### src/rtl/rf_write_scheduler.sv
// Register-file write-port arbiter: shares one write port between the writeback stage and a
// multi-cycle unit's result FIFO, and tracks outstanding multi-cycle destinations for decode stalls.
module rf_write_scheduler #(
    parameter int ZERO_REG     = 1,
    parameter int FIFO_DEPTH   = 2,
    parameter int STARVE_LIMIT = 8
) (
    input  logic        clk,
    input  logic        rst,
    input  logic        wb_valid,
    input  logic [4:0]  wb_rd,
    input  logic [31:0] wb_data,
    output logic        wb_stall,
    input  logic        mc_issue,
    input  logic [4:0]  mc_issue_rd,
    input  logic        mc_valid,
    input  logic [4:0]  mc_rd,
    input  logic [31:0] mc_data,
    output logic        mc_ready,
    input  logic        dec_valid,
    input  logic [4:0]  dec_rs1,
    input  logic [4:0]  dec_rs2,
    input  logic [4:0]  dec_rd,
    input  logic        dec_use_rs1,
    input  logic        dec_use_rs2,
    input  logic        dec_we,
    output logic        dec_stall,
    output logic        rf_we,
    output logic [4:0]  rf_a3,
    output logic [31:0] rf_wd
);

    localparam int AW = (FIFO_DEPTH > 1) ? $clog2(FIFO_DEPTH) : 1;
    localparam int SW = $clog2(STARVE_LIMIT + 1);
    localparam logic [AW:0]   DEPTH_C = (AW+1)'(FIFO_DEPTH);
    localparam logic [SW-1:0] LIMIT_C = SW'(STARVE_LIMIT);
    localparam logic          ZERO_C  = (ZERO_REG != 0);

    logic [4:0]    rd_mem   [FIFO_DEPTH];
    logic [31:0]   data_mem [FIFO_DEPTH];
    logic [AW-1:0] wr_ptr, rd_ptr;
    logic [AW:0]   count;
    logic [SW-1:0] starve;
    logic [31:0]   busy;

    logic          empty, not_full, preempt, sel_fifo, sel_wb, pop, push;
    logic [4:0]    head_rd, dest;
    logic [31:0]   head_data, wdata, clr_mask, set_mask, busy_eff;

    // NOTE: every signal gets a value on every path through always_comb, so no latch is inferred.
    always_comb begin
        empty     = (count == '0);
        not_full  = (count < DEPTH_C);
        head_rd   = rd_mem[rd_ptr];
        head_data = data_mem[rd_ptr];
        preempt   = !empty && (starve >= LIMIT_C);
        sel_fifo  = !empty && (preempt || !wb_valid);
        sel_wb    = wb_valid && !sel_fifo;
        pop       = sel_fifo && !rst;
        push      = mc_valid && not_full && !rst;
        dest      = sel_fifo ? head_rd   : wb_rd;
        wdata     = sel_fifo ? head_data : wb_data;
        clr_mask  = pop ? (32'd1 << head_rd) : 32'd0;
        set_mask  = (mc_issue && !rst && !(ZERO_C && mc_issue_rd == 5'd0))
                    ? (32'd1 << mc_issue_rd) : 32'd0;
        // A register popped this cycle is forwarded by the register file, so it no longer blocks decode.
        busy_eff  = busy & ~clr_mask;
    end

    always_comb begin
        mc_ready  = rst || not_full;
        wb_stall  = !rst && preempt && wb_valid;
        rf_we     = !rst && (sel_fifo || sel_wb) && !(ZERO_C && dest == 5'd0);
        rf_a3     = rst ? 5'd0  : dest;
        rf_wd     = rst ? 32'd0 : wdata;
        dec_stall = !rst && dec_valid &&
                    ((dec_use_rs1 && busy_eff[dec_rs1]) ||
                     (dec_use_rs2 && busy_eff[dec_rs2]) ||
                     (dec_we      && busy_eff[dec_rd]));
    end

    // NOTE: sequential state uses non-blocking assignments so every flop samples pre-edge values.
    always_ff @(posedge clk or posedge rst) begin
        if (rst) begin
            wr_ptr <= '0;
            rd_ptr <= '0;
            count  <= '0;
            starve <= '0;
            busy   <= '0;
        end else begin
            if (push) wr_ptr <= wr_ptr + 1'b1;
            if (pop)  rd_ptr <= rd_ptr + 1'b1;
            count <= count + {{AW{1'b0}}, push} - {{AW{1'b0}}, pop};
            if (pop || empty)
                starve <= '0;
            else if (starve < LIMIT_C)
                starve <= starve + 1'b1;
            busy <= (busy & ~clr_mask) | set_mask;
        end
    end

    // NOTE: FIFO storage has no reset; count gates every read, so stale entries are never observed.
    always_ff @(posedge clk) begin
        if (push) begin
            rd_mem[wr_ptr]   <= mc_rd;
            data_mem[wr_ptr] <= mc_data;
        end
    end

endmodule

### config.mk
export PLATFORM = ihp-sg13g2
export DESIGN_NAME = rf_write_scheduler
export DESIGN_NICKNAME = d
export VERILOG_FILES = /design/src/rtl/rf_write_scheduler.sv
export SDC_FILE = /design/constraint.sdc
export NUM_CORES = 1
export LEC_CHECK = 0
export ABC_CLOCK_PERIOD_IN_PS = 3050
export BUFFER_PORTS_ARGS = -buffer_cell sg13g2_buf_2
export CORE_UTILIZATION = 51
export CTS_BUF_LIST = sg13g2_buf_4 sg13g2_buf_8 sg13g2_buf_16
export CTS_CLUSTER_DIAMETER = 80
export DETAILED_ROUTE_END_ITERATION = 16
export GPL_TIMING_DRIVEN = 0
export PLACE_DENSITY = 0.78
export REMOVE_ABC_BUFFERS = 1
export SYNTH_ARGS = -nofsm -noshare
export SYNTH_HDL_FRONTEND = slang
export SYNTH_SLANG_ARGS = --single-unit
### constraint.sdc
create_clock -name clk -period 3.05 [get_ports clk]
set_clock_uncertainty 0.2 [all_clocks]
set_input_delay 0.61 -clock clk [delete_from_list [all_inputs] [get_ports clk]]
set_output_delay 0.61 -clock clk [all_outputs]
set_load 0.005 [all_outputs]
### ihp-sg13g2_excerpts/config.mk
# Some lines of ihp-sg13g2/config.mk
# A value set with ?= is a default, which the design's own settings replace.
export DONT_USE_CELLS += \
sg13g2_lgcp_1 \
sg13g2_sighold \
sg13g2_slgcp_1 \
sg13g2_dfrbp_2
export IO_PLACER_V ?= Metal2
export IO_PLACER_H ?= Metal3
export MIN_ROUTING_LAYER    ?= Metal2
export MAX_ROUTING_LAYER    ?= Metal5
### ihp-sg13g2_excerpts/tech.lef
# Some lines of ihp-sg13g2/lef/sg13g2_tech.lef
LAYER Metal2
  TYPE ROUTING ;
  DIRECTION VERTICAL ;
  PITCH 0.48 ;
  WIDTH 0.20 ;
END Metal2
LAYER Metal3
  TYPE ROUTING ;
  DIRECTION HORIZONTAL ;
  PITCH 0.42 ;
  WIDTH 0.20 ;
END Metal3
LAYER Metal4
  TYPE ROUTING ;
  DIRECTION VERTICAL ;
  PITCH 0.48 ;
  WIDTH 0.20 ;
END Metal4
LAYER Metal5
  TYPE ROUTING ;
  DIRECTION HORIZONTAL ;
  PITCH 0.42 ;
  WIDTH 0.20 ;
END Metal5
# Some lines of ihp-sg13g2/lef/sg13g2_stdcell.lef
SITE CoreSite
  CLASS CORE ;
  SIZE 0.48 BY 3.78 ;
END CoreSite
### ihp-sg13g2_excerpts/setRC.tcl
# Some lines of ihp-sg13g2/setRC.tcl
# Resistance in kohm and capacitance in pF, per um of wire. Final timing uses extracted values instead.
set_layer_rc -layer Metal2 -resistance 2.53519E-03 -capacitance 1.69121E-04
set_layer_rc -layer Metal3 -resistance 1.54329E-03 -capacitance 1.82832E-04
set_layer_rc -layer Metal4 -resistance 6.31424E-04 -capacitance 1.66454E-04
set_layer_rc -layer Metal5 -resistance 6.84051E-04 -capacitance 8.57431E-05
set_wire_rc -signal -resistance 2.07259E-03 -capacitance 1.73072E-04
set_wire_rc -clock -resistance 2.48603E-03 -capacitance 1.44812E-04
### ihp-sg13g2_excerpts/cells.lib
/* Parts of the Liberty data used for synthesis and timing (excerpt, values as in the source).
   Cells: for some kinds of gate, the type with the most total area after synthesis (run 1). It also
   covers part of the worst setup path after layout (run 1). Delay tables are given for some arcs of
   that path. Everything else is left out. */
/* ihp-sg13g2/lib/sg13g2_stdcell_typ_1p20V_25C.lib */
library (sg13g2_stdcell_typ_1p20V_25C) {
  delay_model : table_lookup;
  capacitive_load_unit (1,pf);
  leakage_power_unit : "1pW";
  time_unit : "1ns";
  voltage_unit : "1V";
  nom_temperature : 25;
  nom_voltage : 1.2;
  operating_conditions (sg13g2_stdcell_typ_1p20V_25C) {
    process : 1;
    temperature : 25;
    voltage : 1.2;
  }
  lu_table_template (TIMING_DELAY_7x7ds1) {
    variable_1 : input_net_transition;
    variable_2 : total_output_net_capacitance;
  }
  cell (sg13g2_buf_16) {
    area : 45.36;
    pin (X) {
      direction : "output";
      function : "A";
      max_capacitance : 4.8;
      timing () {
        related_pin : "A";
        timing_sense : positive_unate;
        timing_type : combinational;
        cell_rise (TIMING_DELAY_7x7ds1) {
          index_1 ("0.0186, 0.0966, 0.174, 0.3294, 0.6408, 1.263, 2.5074");
          index_2 ("0.001, 0.3744, 0.624, 1.0368, 1.728, 2.88, 4.8");
          values ( \
            "0.0559696, 0.129942, 0.174003, 0.246122, 0.366899, 0.567565, 0.901839", \
            "0.09361, 0.168776, 0.212744, 0.284899, 0.405533, 0.606663, 0.940961", \
            "0.118026, 0.195208, 0.238981, 0.311206, 0.431669, 0.632459, 0.966917", \
            "0.153532, 0.234971, 0.278392, 0.350112, 0.470125, 0.670778, 1.00496", \
            "0.20233, 0.294003, 0.336776, 0.408536, 0.527923, 0.72739, 1.06152", \
            "0.267844, 0.375442, 0.419163, 0.490642, 0.60992, 0.808407, 1.14129", \
            "0.357741, 0.487835, 0.534002, 0.609052, 0.728364, 0.926306, 1.25873" \
          );
        }
      }
    }
    pin (A) {
      direction : "input";
      capacitance : 0.0170499;
      rise_capacitance : 0.0173358;
      fall_capacitance : 0.016764;
    }
  }
  cell (sg13g2_dfrbpq_1) {
    area : 48.9888;
    cell_leakage_power : 510.516;
    pin (Q) {
      direction : "output";
      function : "IQ";
      max_capacitance : 0.3;
    }
    pin (CLK) {
      direction : "input";
      capacitance : 0.00276968;
      rise_capacitance : 0.00296935;
      fall_capacitance : 0.00253673;
    }
    pin (D) {
      direction : "input";
      capacitance : 0.00141962;
      rise_capacitance : 0.00140953;
      fall_capacitance : 0.00142972;
    }
    pin (RESET_B) {
      direction : "input";
      capacitance : 0.00508666;
      rise_capacitance : 0.00509659;
      fall_capacitance : 0.00507838;
    }
    ff (IQ,IQN) {
      clear : "RESET_B'";
      clocked_on : "CLK";
      next_state : "D";
    }
  }
  cell (sg13g2_mux2_1) {
    area : 18.144;
    cell_leakage_power : 246.339;
    pin (X) {
      direction : "output";
      function : "(!S*A0)+(S*A1)";
      max_capacitance : 0.3;
    }
    pin (A0) {
      direction : "input";
      capacitance : 0.00278055;
      rise_capacitance : 0.00282301;
      fall_capacitance : 0.00273808;
    }
    pin (A1) {
      direction : "input";
      capacitance : 0.00288461;
      rise_capacitance : 0.0029269;
      fall_capacitance : 0.00284232;
    }
    pin (S) {
      direction : "input";
      capacitance : 0.00505031;
      rise_capacitance : 0.00509659;
      fall_capacitance : 0.00500403;
    }
  }
  cell (sg13g2_nand2_2) {
    area : 10.8864;
    pin (Y) {
      direction : "output";
      function : "!(A*B)";
      max_capacitance : 0.6;
      timing () {
        related_pin : "B";
        timing_sense : negative_unate;
        timing_type : combinational;
        cell_fall (TIMING_DELAY_7x7ds1) {
          index_1 ("0.0186, 0.0966, 0.174, 0.3294, 0.6408, 1.263, 2.5074");
          index_2 ("0.001, 0.0468, 0.078, 0.1296, 0.216, 0.36, 0.6");
          values ( \
            "0.0335398, 0.133185, 0.199677, 0.309473, 0.493418, 0.799786, 1.31017", \
            "0.0573555, 0.170153, 0.237361, 0.347459, 0.53152, 0.838136, 1.34871", \
            "0.0707263, 0.201703, 0.271956, 0.383336, 0.567648, 0.874229, 1.38559", \
            "0.0874377, 0.253501, 0.332187, 0.450887, 0.638709, 0.946017, 1.45676", \
            "0.109149, 0.33448, 0.431088, 0.567201, 0.771483, 1.08904, 1.60204", \
            "0.141235, 0.454795, 0.580609, 0.752435, 0.993675, 1.34648, 1.8855", \
            "0.190172, 0.620193, 0.797667, 1.02807, 1.33693, 1.76615, 2.37824" \
          );
        }
      }
    }
    pin (A) {
      direction : "input";
      capacitance : 0.00559162;
      rise_capacitance : 0.00568422;
      fall_capacitance : 0.00549903;
    }
    pin (B) {
      direction : "input";
      capacitance : 0.00571313;
      rise_capacitance : 0.00595231;
      fall_capacitance : 0.00547395;
    }
  }
  cell (sg13g2_o21ai_1) {
    area : 9.072;
    cell_leakage_power : 126.64;
    pin (Y) {
      direction : "output";
      function : "!((A1+A2)*B1)";
      max_capacitance : 0.3;
    }
    pin (A1) {
      direction : "input";
      capacitance : 0.00337155;
      rise_capacitance : 0.00346418;
      fall_capacitance : 0.00327892;
    }
    pin (A2) {
      direction : "input";
      capacitance : 0.0033406;
      rise_capacitance : 0.00352754;
      fall_capacitance : 0.00315366;
    }
    pin (B1) {
      direction : "input";
      capacitance : 0.00320963;
      rise_capacitance : 0.00329962;
      fall_capacitance : 0.00311964;
    }
  }
}
After elaboration in Yosys (flattened, before gate mapping) --
Memories as Yosys holds them, arrays and structs flattened. Cells that the tools add are included.
Operators by class: add/sub/neg operators 5, multipliers 0, div/mod/pow operators 0, magnitude comparators 6, equality and inequality tests 0, shifts and indexed selects 2, mux-type cells 16, bitwise gates (word level) 3, reduce and logical (&&, ||, !) cells 33
Operator list (number):
- $mux 32 | 4
- $shl 1x5->32 const A | 2
- $and 32x32->32 | 1
- $not 32->32 | 1
- $or 32x32->32 | 1
- $lt 5x6->1 const B | 3
- $logic_and 1x1->1 | 17
- $bmux 1 s5 | 3
- $logic_not 5->1 | 2
- $mux 5 | 2
- $mux 4 | 2
- $logic_not 1->1 | 6
- $logic_or 1x1->1 | 6
- $mux 1 | 5
- $add 4x1->4 const B | 1
- $ge 4x4->1 const B | 1
- $lt 4x4->1 const B | 1
- $add 1x1->1 const B | 2
- $add 2x1->2 | 1
- $logic_not 2->1 | 1
- $lt 2x2->1 const B | 1
- $reduce_bool 2->1 | 1
- $sub 2x1->2 | 1
Word-level totals: register bits 40, bits in latches 0, RAM bits 74, ROM bits 0, output and inout port bits 41, word-level logic and storage cells 72, memories 2
Memories:
- data_mem | words 2, width 32, rd ports 1, clocked after memory_dff 0, wr ports 1, line 40 | logic [31:0] data_mem [FIFO_DEPTH];
- rd_mem | words 2, width 5, rd ports 1, clocked after memory_dff 0, wr ports 1, line 39 | logic [4:0] rd_mem [FIFO_DEPTH];

Logic depth before layout (Yosys ltp) --
Gate-level depths: netlist (run 1).
word-level depth 15, gate-level depth with buffers 12, gate-level depth less buffers 9

Least setup slack after synthesis (run 1) --
OpenSTA, ideal clock, no wires.
path type input to output, from in rst, to out dec_stall, arrival 2.420 ns, path slack -0.180 ns, stages on the path 11, cells stage by stage inv_1 -> and4_1 -> buf_2 -> buf_2 -> nand3_1 -> nand2_1 -> mux4_1 -> or3_1 -> and4_1 -> a21o_1 -> nand3_1
On the way: longest elaborated chain between the ends 11, elaborated cells on any way between the ends 18
Ends and longest elaborated chain:
- from (decl) | line 9 | input logic rst,
- $logic_not 1->1 (no source line) *
- $logic_and 1x1->1 | line 59 | pop = sel_fifo && !rst;
- $mux 32 | line 63 | clr_mask = pop ? (32'd1 << head_rd) : 32'd0;
- $not 32->32 | line 67 | busy_eff = busy & ~clr_mask;
- $and 32x32->32 | line 67
- $bmux 1 s5 (on tied branches) | line 77, 78
- $mux 1 (on tied branches) | line 77, 78
- $logic_and 1x1->1 (on tied branches) | line 77, 78
- $logic_or 1x1->1 | line 77 | ((dec_use_rs1 && busy_eff[dec_rs1]) ||
- $logic_or 1x1->1 | line 78 | (dec_use_rs2 && busy_eff[dec_rs2]) ||
- $logic_and 1x1->1 * | line 76 | dec_stall = !rst && dec_valid &&
- to (decl) | line 27 | output logic dec_stall,
Mark *: on every way between the ends. The rest lies on a longest branch, timed or not. The select of a mux whose other input is x is not followed.

Final worst setup path (run 1) --
from in rst, to reg busy[30]
On the way: longest elaborated chain between the ends 6, elaborated cells on any way between the ends 9
Ends and longest elaborated chain:
- $logic_not 1->1 (no source line) *
- $logic_and 1x1->1 | line 59
- $mux 32 | line 63
- $not 32->32 | line 98 | busy <= (busy & ~clr_mask) | set_mask;
- $and 32x32->32 | line 98
- $or 32x32->32 * | line 98
- to (signal assigned) | line 98
- to (decl) | line 44 | logic [31:0] busy;
Mark *: on every way between the ends. The rest lies on a longest branch, timed or not. A chain may end at the register's enable or synchronous reset.

The excerpt's cells in the synthesized netlist (run 1) --
Instances and area:
- dfrbpq_1 | number 114, area of all instances 5584.7 µm²
- mux2_1 | number 80, area of all instances 1451.5 µm²
- o21ai_1 | number 96, area of all instances 870.9 µm²
- buf_16 | number 1, area of all instances 45.4 µm²
- types not in the excerpt (30) | number 489, area of all instances 4546.6 µm²
- all cells | number 780, area of all instances 12499.1 µm²

Cell delays on the worst setup path of the routed design (run 1) --
With extracted wires. A load is pins plus wire; the timer also models wire resistance, so a delay can differ from the table's value at that load.
Start of the path: path type input to register, input arrival 0.6100 ns
Arc by arc:
- buf_16 | pins A->X, edge in and out fall->fall, wire delay to the input 0.0004 ns, slew at the input 0.0007 ns, output load 0.0850 pF, arc delay 0.0680 ns, output arrival 0.6783 ns
- buf_16 | pins A->X, edge in and out fall->fall, wire delay to the input 0.0034 ns, slew at the input 0.0308 ns, output load 0.0320 pF, arc delay 0.0743 ns, output arrival 0.7560 ns
- inv_8 | pins A->Y, edge in and out fall->rise, wire delay to the input 0.0007 ns, slew at the input 0.0222 ns, output load 0.0423 pF, arc delay 0.0320 ns, output arrival 0.7887 ns
- buf_16 | pins A->X, edge in and out rise->rise, wire delay to the input 0.0011 ns, slew at the input 0.0287 ns, output load 0.0252 pF, arc delay 0.0656 ns, output arrival 0.8553 ns
- buf_16 | pins A->X, edge in and out rise->rise, wire delay to the input 0.0006 ns, slew at the input 0.0206 ns, output load 0.0490 pF, arc delay 0.0663 ns, output arrival 0.9222 ns
- and4_1 | pins D->X, edge in and out rise->rise, wire delay to the input 0.0003 ns, slew at the input 0.0256 ns, output load 0.0162 pF, arc delay 0.1984 ns, output arrival 1.1209 ns
- buf_8 | pins A->X, edge in and out rise->rise, wire delay to the input 0.0002 ns, slew at the input 0.0886 ns, output load 0.0497 pF, arc delay 0.1087 ns, output arrival 1.2298 ns
- nand2_2 | pins B->Y, edge in and out rise->fall, wire delay to the input 0.0012 ns, slew at the input 0.0392 ns, output load 0.0087 pF, arc delay 0.0572 ns, output arrival 1.2882 ns
- o21ai_1 | pins A2->Y, edge in and out fall->rise, wire delay to the input 0.0001 ns, slew at the input 0.0520 ns, output load 0.0131 pF, arc delay 0.1580 ns, output arrival 1.4463 ns
- buf_1 | pins A->X, edge in and out rise->rise, wire delay to the input 0.0002 ns, slew at the input 0.1681 ns, output load 0.0046 pF, arc delay 0.1130 ns, output arrival 1.5596 ns
- buf_1 | pins A->X, edge in and out rise->rise, wire delay to the input 0.0001 ns, slew at the input 0.0340 ns, output load 0.0076 pF, arc delay 0.0757 ns, output arrival 1.6353 ns
- buf_1 | pins A->X, edge in and out rise->rise, wire delay to the input 0.0001 ns, slew at the input 0.0402 ns, output load 0.0055 pF, arc delay 0.0720 ns, output arrival 1.7075 ns
- [... 9 more ...]
- buf_1 | pins A->X, edge in and out rise->rise, wire delay to the input 0.0001 ns, slew at the input 0.0339 ns, output load 0.0083 pF, arc delay 0.0776 ns, output arrival 2.4425 ns
- buf_1 | pins A->X, edge in and out rise->rise, wire delay to the input 0.0001 ns, slew at the input 0.0427 ns, output load 0.0030 pF, arc delay 0.0657 ns, output arrival 2.5083 ns
- buf_1 | pins A->X, edge in and out rise->rise, wire delay to the input 0.0000 ns, slew at the input 0.0230 ns, output load 0.0029 pF, arc delay 0.0572 ns, output arrival 2.5655 ns
- buf_1 | pins A->X, edge in and out rise->rise, wire delay to the input 0.0000 ns, slew at the input 0.0221 ns, output load 0.0051 pF, arc delay 0.0631 ns, output arrival 2.6286 ns
- buf_1 | pins A->X, edge in and out rise->rise, wire delay to the input 0.0001 ns, slew at the input 0.0300 ns, output load 0.0069 pF, arc delay 0.0717 ns, output arrival 2.7004 ns
- buf_1 | pins A->X, edge in and out rise->rise, wire delay to the input 0.0001 ns, slew at the input 0.0372 ns, output load 0.0077 pF, arc delay 0.0773 ns, output arrival 2.7778 ns
- buf_1 | pins A->X, edge in and out rise->rise, wire delay to the input 0.0001 ns, slew at the input 0.0406 ns, output load 0.0070 pF, arc delay 0.0766 ns, output arrival 2.8545 ns
- buf_1 | pins A->X, edge in and out rise->rise, wire delay to the input 0.0001 ns, slew at the input 0.0378 ns, output load 0.0103 pF, arc delay 0.0851 ns, output arrival 2.9397 ns
- buf_1 | pins A->X, edge in and out rise->rise, wire delay to the input 0.0002 ns, slew at the input 0.0506 ns, output load 0.0135 pF, arc delay 0.0998 ns, output arrival 3.0397 ns
- buf_1 | pins A->X, edge in and out rise->rise, wire delay to the input 0.0004 ns, slew at the input 0.0634 ns, output load 0.0102 pF, arc delay 0.0960 ns, output arrival 3.1361 ns
- buf_1 | pins A->X, edge in and out rise->rise, wire delay to the input 0.0002 ns, slew at the input 0.0511 ns, output load 0.0079 pF, arc delay 0.0839 ns, output arrival 3.2202 ns
- o21ai_1 | pins B1->Y, edge in and out rise->fall, wire delay to the input 0.0001 ns, slew at the input 0.0418 ns, output load 0.0016 pF, arc delay 0.0393 ns, output arrival 3.2596 ns
At the end point: arrival 3.2596 ns, required time 3.0878 ns, path slack -0.1718 ns

==> impl_metrics.ini, run 1 <==
[status]
status = finished, violations left
violations = fanout limit, setup timing

[clock_network]
cts_made_buffers = 49
ctsHoldBuffers = 0
root_buffer = buf_8
htreeDepth = 5
clk_pin_slew_ns = 0.02
clk_latency_ns = 0.37
cts_tree = done
clock_sinks = 114
cts_buffer_depth = 3

[die]
row_count = 41
num_tap_cells = 0
die_w_um = 192
die-area_um2 = 36700
initial_core_util = 0.517
ios = 144
core_um2 = 24200
die_height_um = 192

[placement]
gp_congestion = 0.571
hpwl_um = 22900
dpl_cell_area_um2 = 14300
port_buffers = 143
dp_slack_ns = -1.29

[cells_and_area]
diodes = 0
fillers = 1070
areaGrowthSynthToFinish_pct = 36.0
design_area_um2 = 17000
fin_util = 0.703
final_nets = 1248
layout-drive-gt1-share = 0.212
layout_common_cells = buf_2 (157), buf_1 (130), dfrbpq_1 (113)
multi_input_area_um2 = 6330
layout_commonest_cell = buf_2
regArea_um2 = 5590

[job]
maxCapViolations = 0

[drt]
routed_wl_um = 33500
drt_iter0_markers = 515
drtAntennaViolNets = 0
dr.pass1.iters = 5
vias = 7308
wl_per_cell_um = 28.9
route.detailed.drc = 0
avgViaCountPerCell = 6.32

[critical_path]
crit_top_cell = buf_1
cpPeakStageDelay_ns = 0.20
cp-end-kind = flip-flop
cp-start-kind = input pin
cp_data_arrival_time_ns = 3.26
path_max_fanout = 8
slowest_stage = and4_1
crit_type = input pin to flip-flop
crit_required_ns = 3.09

[sta]
fin_crit_sh = 1.06
worst_slew_pin_slew_ns = 0.526
fmaxAchievable_ghz = 0.310
setup_ws_ns = -0.172
setup_violations = 2
drv_fanout = 1
hold_violations = 0
layout_min_cycle_time_ns = 3.22
rsz0062_at_grt = yes
whs_ns = 0.113
drv_slew = 0
relSlewSlack = 0.790

[yosys]
ys_ff_latch = 114
synth_cell_types = 34
seq_area_frac_synth = 0.447
synth_cells = 780
syn_area_um2 = 12500
syn_avg_cell_area_um2 = 16.0
yosys_warnings = 1
synth_flop_cell = dfrbpq_1

[pwr]
leakage_nw = 590
ir_drop_uv = 15700
total_power_mw = 7.68
powerDensity_nw_per_um2 = 452

[grt]
gr-total-overflow = 0
grt_pass1_vias = 6828
grt_pass1_wl_um = 46400
grt_max_degree = 17
antenna_found_initial = 0
grt_util_all_layers = 0.111

[worst_hold_path]
hold_path.class = flip-flop to flip-flop
## path summary, 6_finish.rpt
| path | from | end | slack (ns) | cells past startpoint |
|---|---|---|---|---|
| worst max-delay path | rst | busy[30]$_DFF_PP0_ | -0.17 | 33 |
| worst min-delay path | data_mem[0][17]$_DFFE_PP_ | data_mem[0][17]$_DFFE_PP_ | 0.11 | 1 |
| worst max register to register | rd_ptr$_DFFE_PP0P_ | busy[30]$_DFF_PP0_ | -0.13 | 31 |
| worst min register to register | data_mem[0][17]$_DFFE_PP_ | data_mem[0][17]$_DFFE_PP_ | 0.11 | 1 |
| max in group asynchronous | rst | busy[7]$_DFF_PP0_ | 1.73 | 5 |
| min in group asynchronous | rst | count[0]$_DFF_PP0_ | 0.45 | 5 |
## metal layers
metal   up-vias  track usage  share of wire  wire (um)
Metal5        -            0         0.0032        107
Metal2     3252        0.279           0.48      15900
Metal3      527        0.170           0.41      13800
Metal4       22      0.00780           0.11       3700
Metal1     3507            -              -          -
## kinds of logic after synthesis
family | share of synthesized area
and+or+nand+nor | 0.229
AOI/OAI and AO/OA | 0.116
DFF | 0.447
muxes | 0.148
buffers and inverters | 0.0517
xor gates and xnor gates | 0.00697
other | 0.000581
## cell usage after synthesis (2+ instances only)
master	instances	area share
dfrbpq_1	114	0.45
o21ai_1	96	0.070
nand2_1	84	0.049
mux2_1	80	0.12
nor2_1	54	0.031
buf_1	53	0.031
nand3_1	51	0.037
nor2b_1	45	0.033
a21oi_1	41	0.030
nand4_1	26	0.023
inv_1	22	0.0096
and2_1	15	0.011
nand2b_1	12	0.0087
mux4_1	10	0.030
nor3_1	10	0.0073
buf_2	9	0.0065
nand3b_1	9	0.0091
a22oi_1	7	0.0061
or2_1	6	0.0044
a21o_1	5	0.0051
nor4_1	5	0.0044
a221oi_1	4	0.0046
and3_1	4	0.0041
and4_1	3	0.0035
xnor2_1	3	0.0035
xor2_1	3	0.0035
or3_1	2	0.0020
## stage by stage
| step | instances | TNS [ns] |
|---|---|---|
| after CTS | 1113 | 0 |
| final | 1157 | -0.240 |
| after global placement | 932 | -189.19 |
| after detailed placement | 1004 | -38.04 |
| after floorplan | 789 | -45.46 |
| after global routing | 1157 | -0.544 |
## area by class of cell
type                            instances  area share
Sequential cell                       114       0.329
Inverter                               22     0.00779
Tie cell                               74      0.0316
Clock buffer                           49      0.0885
Timing Repair Buffer                  305       0.167
Multi-Input combinational cell        579       0.372
Clock inverter                         14     0.00448
## repair_timing
item / 4_1_cts / 5_1_grt
pin swaps: 16 / 24
setup buffers: 49 / 48
setup endpoints to repair: 62 / 2
gates resized for setup: 44 / 26
## sequential cells by signal, indices dropped and copies added, names as in the netlist
| signal | cells |
|---|---|
| count | 2 |
| rd_ptr | 1 |
| wr_ptr | 1 |
| data_mem | 64 |
| busy | 32 |
| starve | 4 |
| rd_mem | 10 |
## critical path: cells and delay by family
family / cells / cell delay, ns
and+or+nand+nor: 2 / 0.26
AOI/OAI and AO/OA: 2 / 0.20
buffers and inverters: 29 / 2.21
## power by group
group	total (mW)	switching, mW	internal (mW)
combinational	2.23	1.13	1.10
sequential	3.27	0.303	2.96
clock	2.18	0.615	1.57
total	7.68	2.05	5.63
No activity file was read; power rests on OpenSTA's default activity.
==> run 2, diff against run 1 <==
--- a/config.mk
+++ b/config.mk
@@ -7,12 +7,13 @@
 export LEC_CHECK = 0
 export ABC_CLOCK_PERIOD_IN_PS = 3050
 export BUFFER_PORTS_ARGS = -buffer_cell sg13g2_buf_2
+export CAP_MARGIN = 0
 export CORE_UTILIZATION = 51
 export CTS_BUF_LIST = sg13g2_buf_4 sg13g2_buf_8 sg13g2_buf_16
 export CTS_CLUSTER_DIAMETER = 80
 export DETAILED_ROUTE_END_ITERATION = 16
 export GPL_TIMING_DRIVEN = 0
-export PLACE_DENSITY = 0.78
+export PLACE_DENSITY = 0.89
 export REMOVE_ABC_BUFFERS = 1
 export SYNTH_ARGS = -nofsm -noshare
 export SYNTH_HDL_FRONTEND = slang
==> impl_metrics.ini, run 2 (synthesis results as in run 1) <==
[sta]
tns_ns = -0.0164
fin_crit_sh = 1.01
setup_ws_ns = -0.0164
fmaxAchievable_ghz = 0.326
relSlewSlack = 0.847
layout_min_cycle_time_ns = 3.07
rsz0062_at_grt = yes
drv_slew = 0
whs_ns = 0.113
setup_violations = 1
hold_violations = 0
drv_fanout = 1
worst_slew_pin_slew_ns = 0.383

[status]
violations = fanout limit, setup timing
status = finished, violations left

[pwr]
p_sw_mw = 2.08
powerDensity_nw_per_um2 = 455
total_power_mw = 7.60
pwr-share-clk = 0.291
combPwrFrac = 0.278
leakage_nw = 623
p_sw_frac = 0.274
p_seq_frac = 0.431
cellInternalPower_mw = 5.52
ir_drop_uv = 5900

[placement]
hpwl_um = 23200
gp_congestion = 0.562
dpl_cell_area_um2 = 14300
port_buffers = 143
place_inst = 1006
dp_slack_ns = -1.27

[drt]
wl_per_cell_um = 30.9
dr.pass1.iters = 5
routed_wl_um = 34700
route.detailed.drc = 0
drt_iter0_markers = 759
drtAntennaViolNets = 0
avgViaCountPerCell = 6.55
vias = 7368

[cells_and_area]
diodes = 0
final_nets = 1216
layout_common_cells = buf_2 (155), dfrbpq_1 (113), buf_1 (104)
top_regs = data_mem x64, busy x32, rd_mem x10
areaGrowthSynthToFinish_pct = 33.5
design_area_um2 = 16700
layout-drive-gt1-share = 0.207
largest_reg_flops = 64
fin_util = 0.690
multi_input_area_um2 = 6300
layout_commonest_cell = buf_2
fillers = 1000
top_register = data_mem
regArea_um2 = 5590
final_cells = 1125

[critical_path]
cpPeakStageDelay_ns = 0.22
cp_data_arrival_time_ns = 2.26
r2r_cells = 10
cp-end-kind = output pin
critical_path.cell_chain = buf_1 -> or2_1 -> o21ai_1 -> buf_2 -> buf_1 -> nand3_1 -> nand2_2 -> mux4_1 -> or3_1 -> and4_1 -> a21o_1 -> nand3_1 -> buf_2
cp-start-kind = flip-flop
crit_required_ns = 2.24
slowest_stage = dfrbpq_2
crit_type = flip-flop to output pin
path_max_fanout = 8

[grt]
grt_max_degree = 17
antenna_found_initial = 0
grt_pass1_vias = 7038
grt_pass1_wl_um = 49700
grt_util_all_layers = 0.119
gr-total-overflow = 0

[clock_network]
clk_pin_slew_ns = 0.03
cts_made_buffers = 49
ctsHoldBuffers = 0
cts_buffer_depth = 3
root_buffer = buf_8
cts_tree = done
htreeDepth = 5
clock_sinks = 114
clk_latency_ns = 0.37

[worst_hold_path]
hold_path.class = flip-flop to flip-flop
min_path_cells = 1

[die]
core_um2 = 24200
die-area_um2 = 36700
die_w_um = 192
ios = 144
die_height_um = 192
num_tap_cells = 0
initial_core_util = 0.517
row_count = 41

[job]
maxCapViolations = 0
[run 2: cell count changes in the layout (fill, tap and decap cells not counted)]
| cell | previous run | this run |
|---|---|---|
| nand2_2 | 8 | 3 |
| buf_2 | 157 | 155 |
| buf_4 | 7 | 6 |
| nand2_1 | 76 | 81 |
| and2_2 | 2 | 3 |
| nor2_1 | 53 | 54 |
| buf_8 | 39 | 36 |
| and2_1 | 14 | 13 |
| nor2_2 | 1 | 0 |
| nand2b_2 | 2 | 1 |
| nand2b_1 | 10 | 11 |
| buf_1 | 130 | 104 |
[run 2: metal layers]
| layer | vias to the layer above | wire, um | track usage |
|---|---|---|---|
| Metal2 | 3364 | 16800 | 0.300 |
| Metal5 | - | 209 | 0.00203 |
| Metal1 | 3438 | - | - |
| Metal4 | 22 | 3680 | 0.0134 |
| Metal3 | 544 | 14100 | 0.176 |
[run 2: timing repair]
action	4_1_cts	5_1_grt
endpoints found under the setup margin	43	1
gates resized for setup	43	11
pin swaps	18	17
setup buffers	38	24
[run 2: layout make-up]
| type | instances | share of cell area |
|---|---|---|
| multi-input cells | 579 | 0.378 |
| tie cells | 74 | 0.0322 |
| clock inverters | 14 | 0.00457 |
| inverters | 22 | 0.00794 |
| clock buffers | 49 | 0.0901 |
| flip-flops and latches | 114 | 0.335 |
| repair buffers | 273 | 0.153 |
[run 2: worst max-delay path, delay by kind of cell (launching register included)]
kind | cells | cell delay (ns)
AOI/OAI and AO/OA | 2 | 0.20
buffers and inverters | 4 | 0.50
muxes | 1 | 0.22
and+or+nand+nor | 6 | 0.76
DFF | 1 | 0.22
[run 2: worst paths after layout]
check / start / end / slack, ns
max in group asynchronous: rst / busy[25]$_DFF_PP0_ / 1.52
hold reg to reg: wr_ptr$_DFFE_PP0P_ / wr_ptr$_DFFE_PP0P_ / 0.11
hold / removal: wr_ptr$_DFFE_PP0P_ / wr_ptr$_DFFE_PP0P_ / 0.11
setup / recovery: rd_ptr$_DFFE_PP0P_ / dec_stall / -0.02
min in group asynchronous: rst / busy[28]$_DFF_PP0_ / 0.27
setup reg to reg: rd_ptr$_DFFE_PP0P_ / busy[13]$_DFF_PP0_ / 1.34
[run 2: power by group through the flow]
stage / sequential [mW] / combinational, mW / clock (mW)
floorplan: 3.21 / 1.24 / 0
global route: 3.32 / 2.27 / 2.29
finish: 3.28 / 2.11 / 2.21
global placement: 3.31 / 1.66 / 0
detailed placement: 3.25 / 1.81 / 0
CTS: 3.25 / 1.96 / 2.20
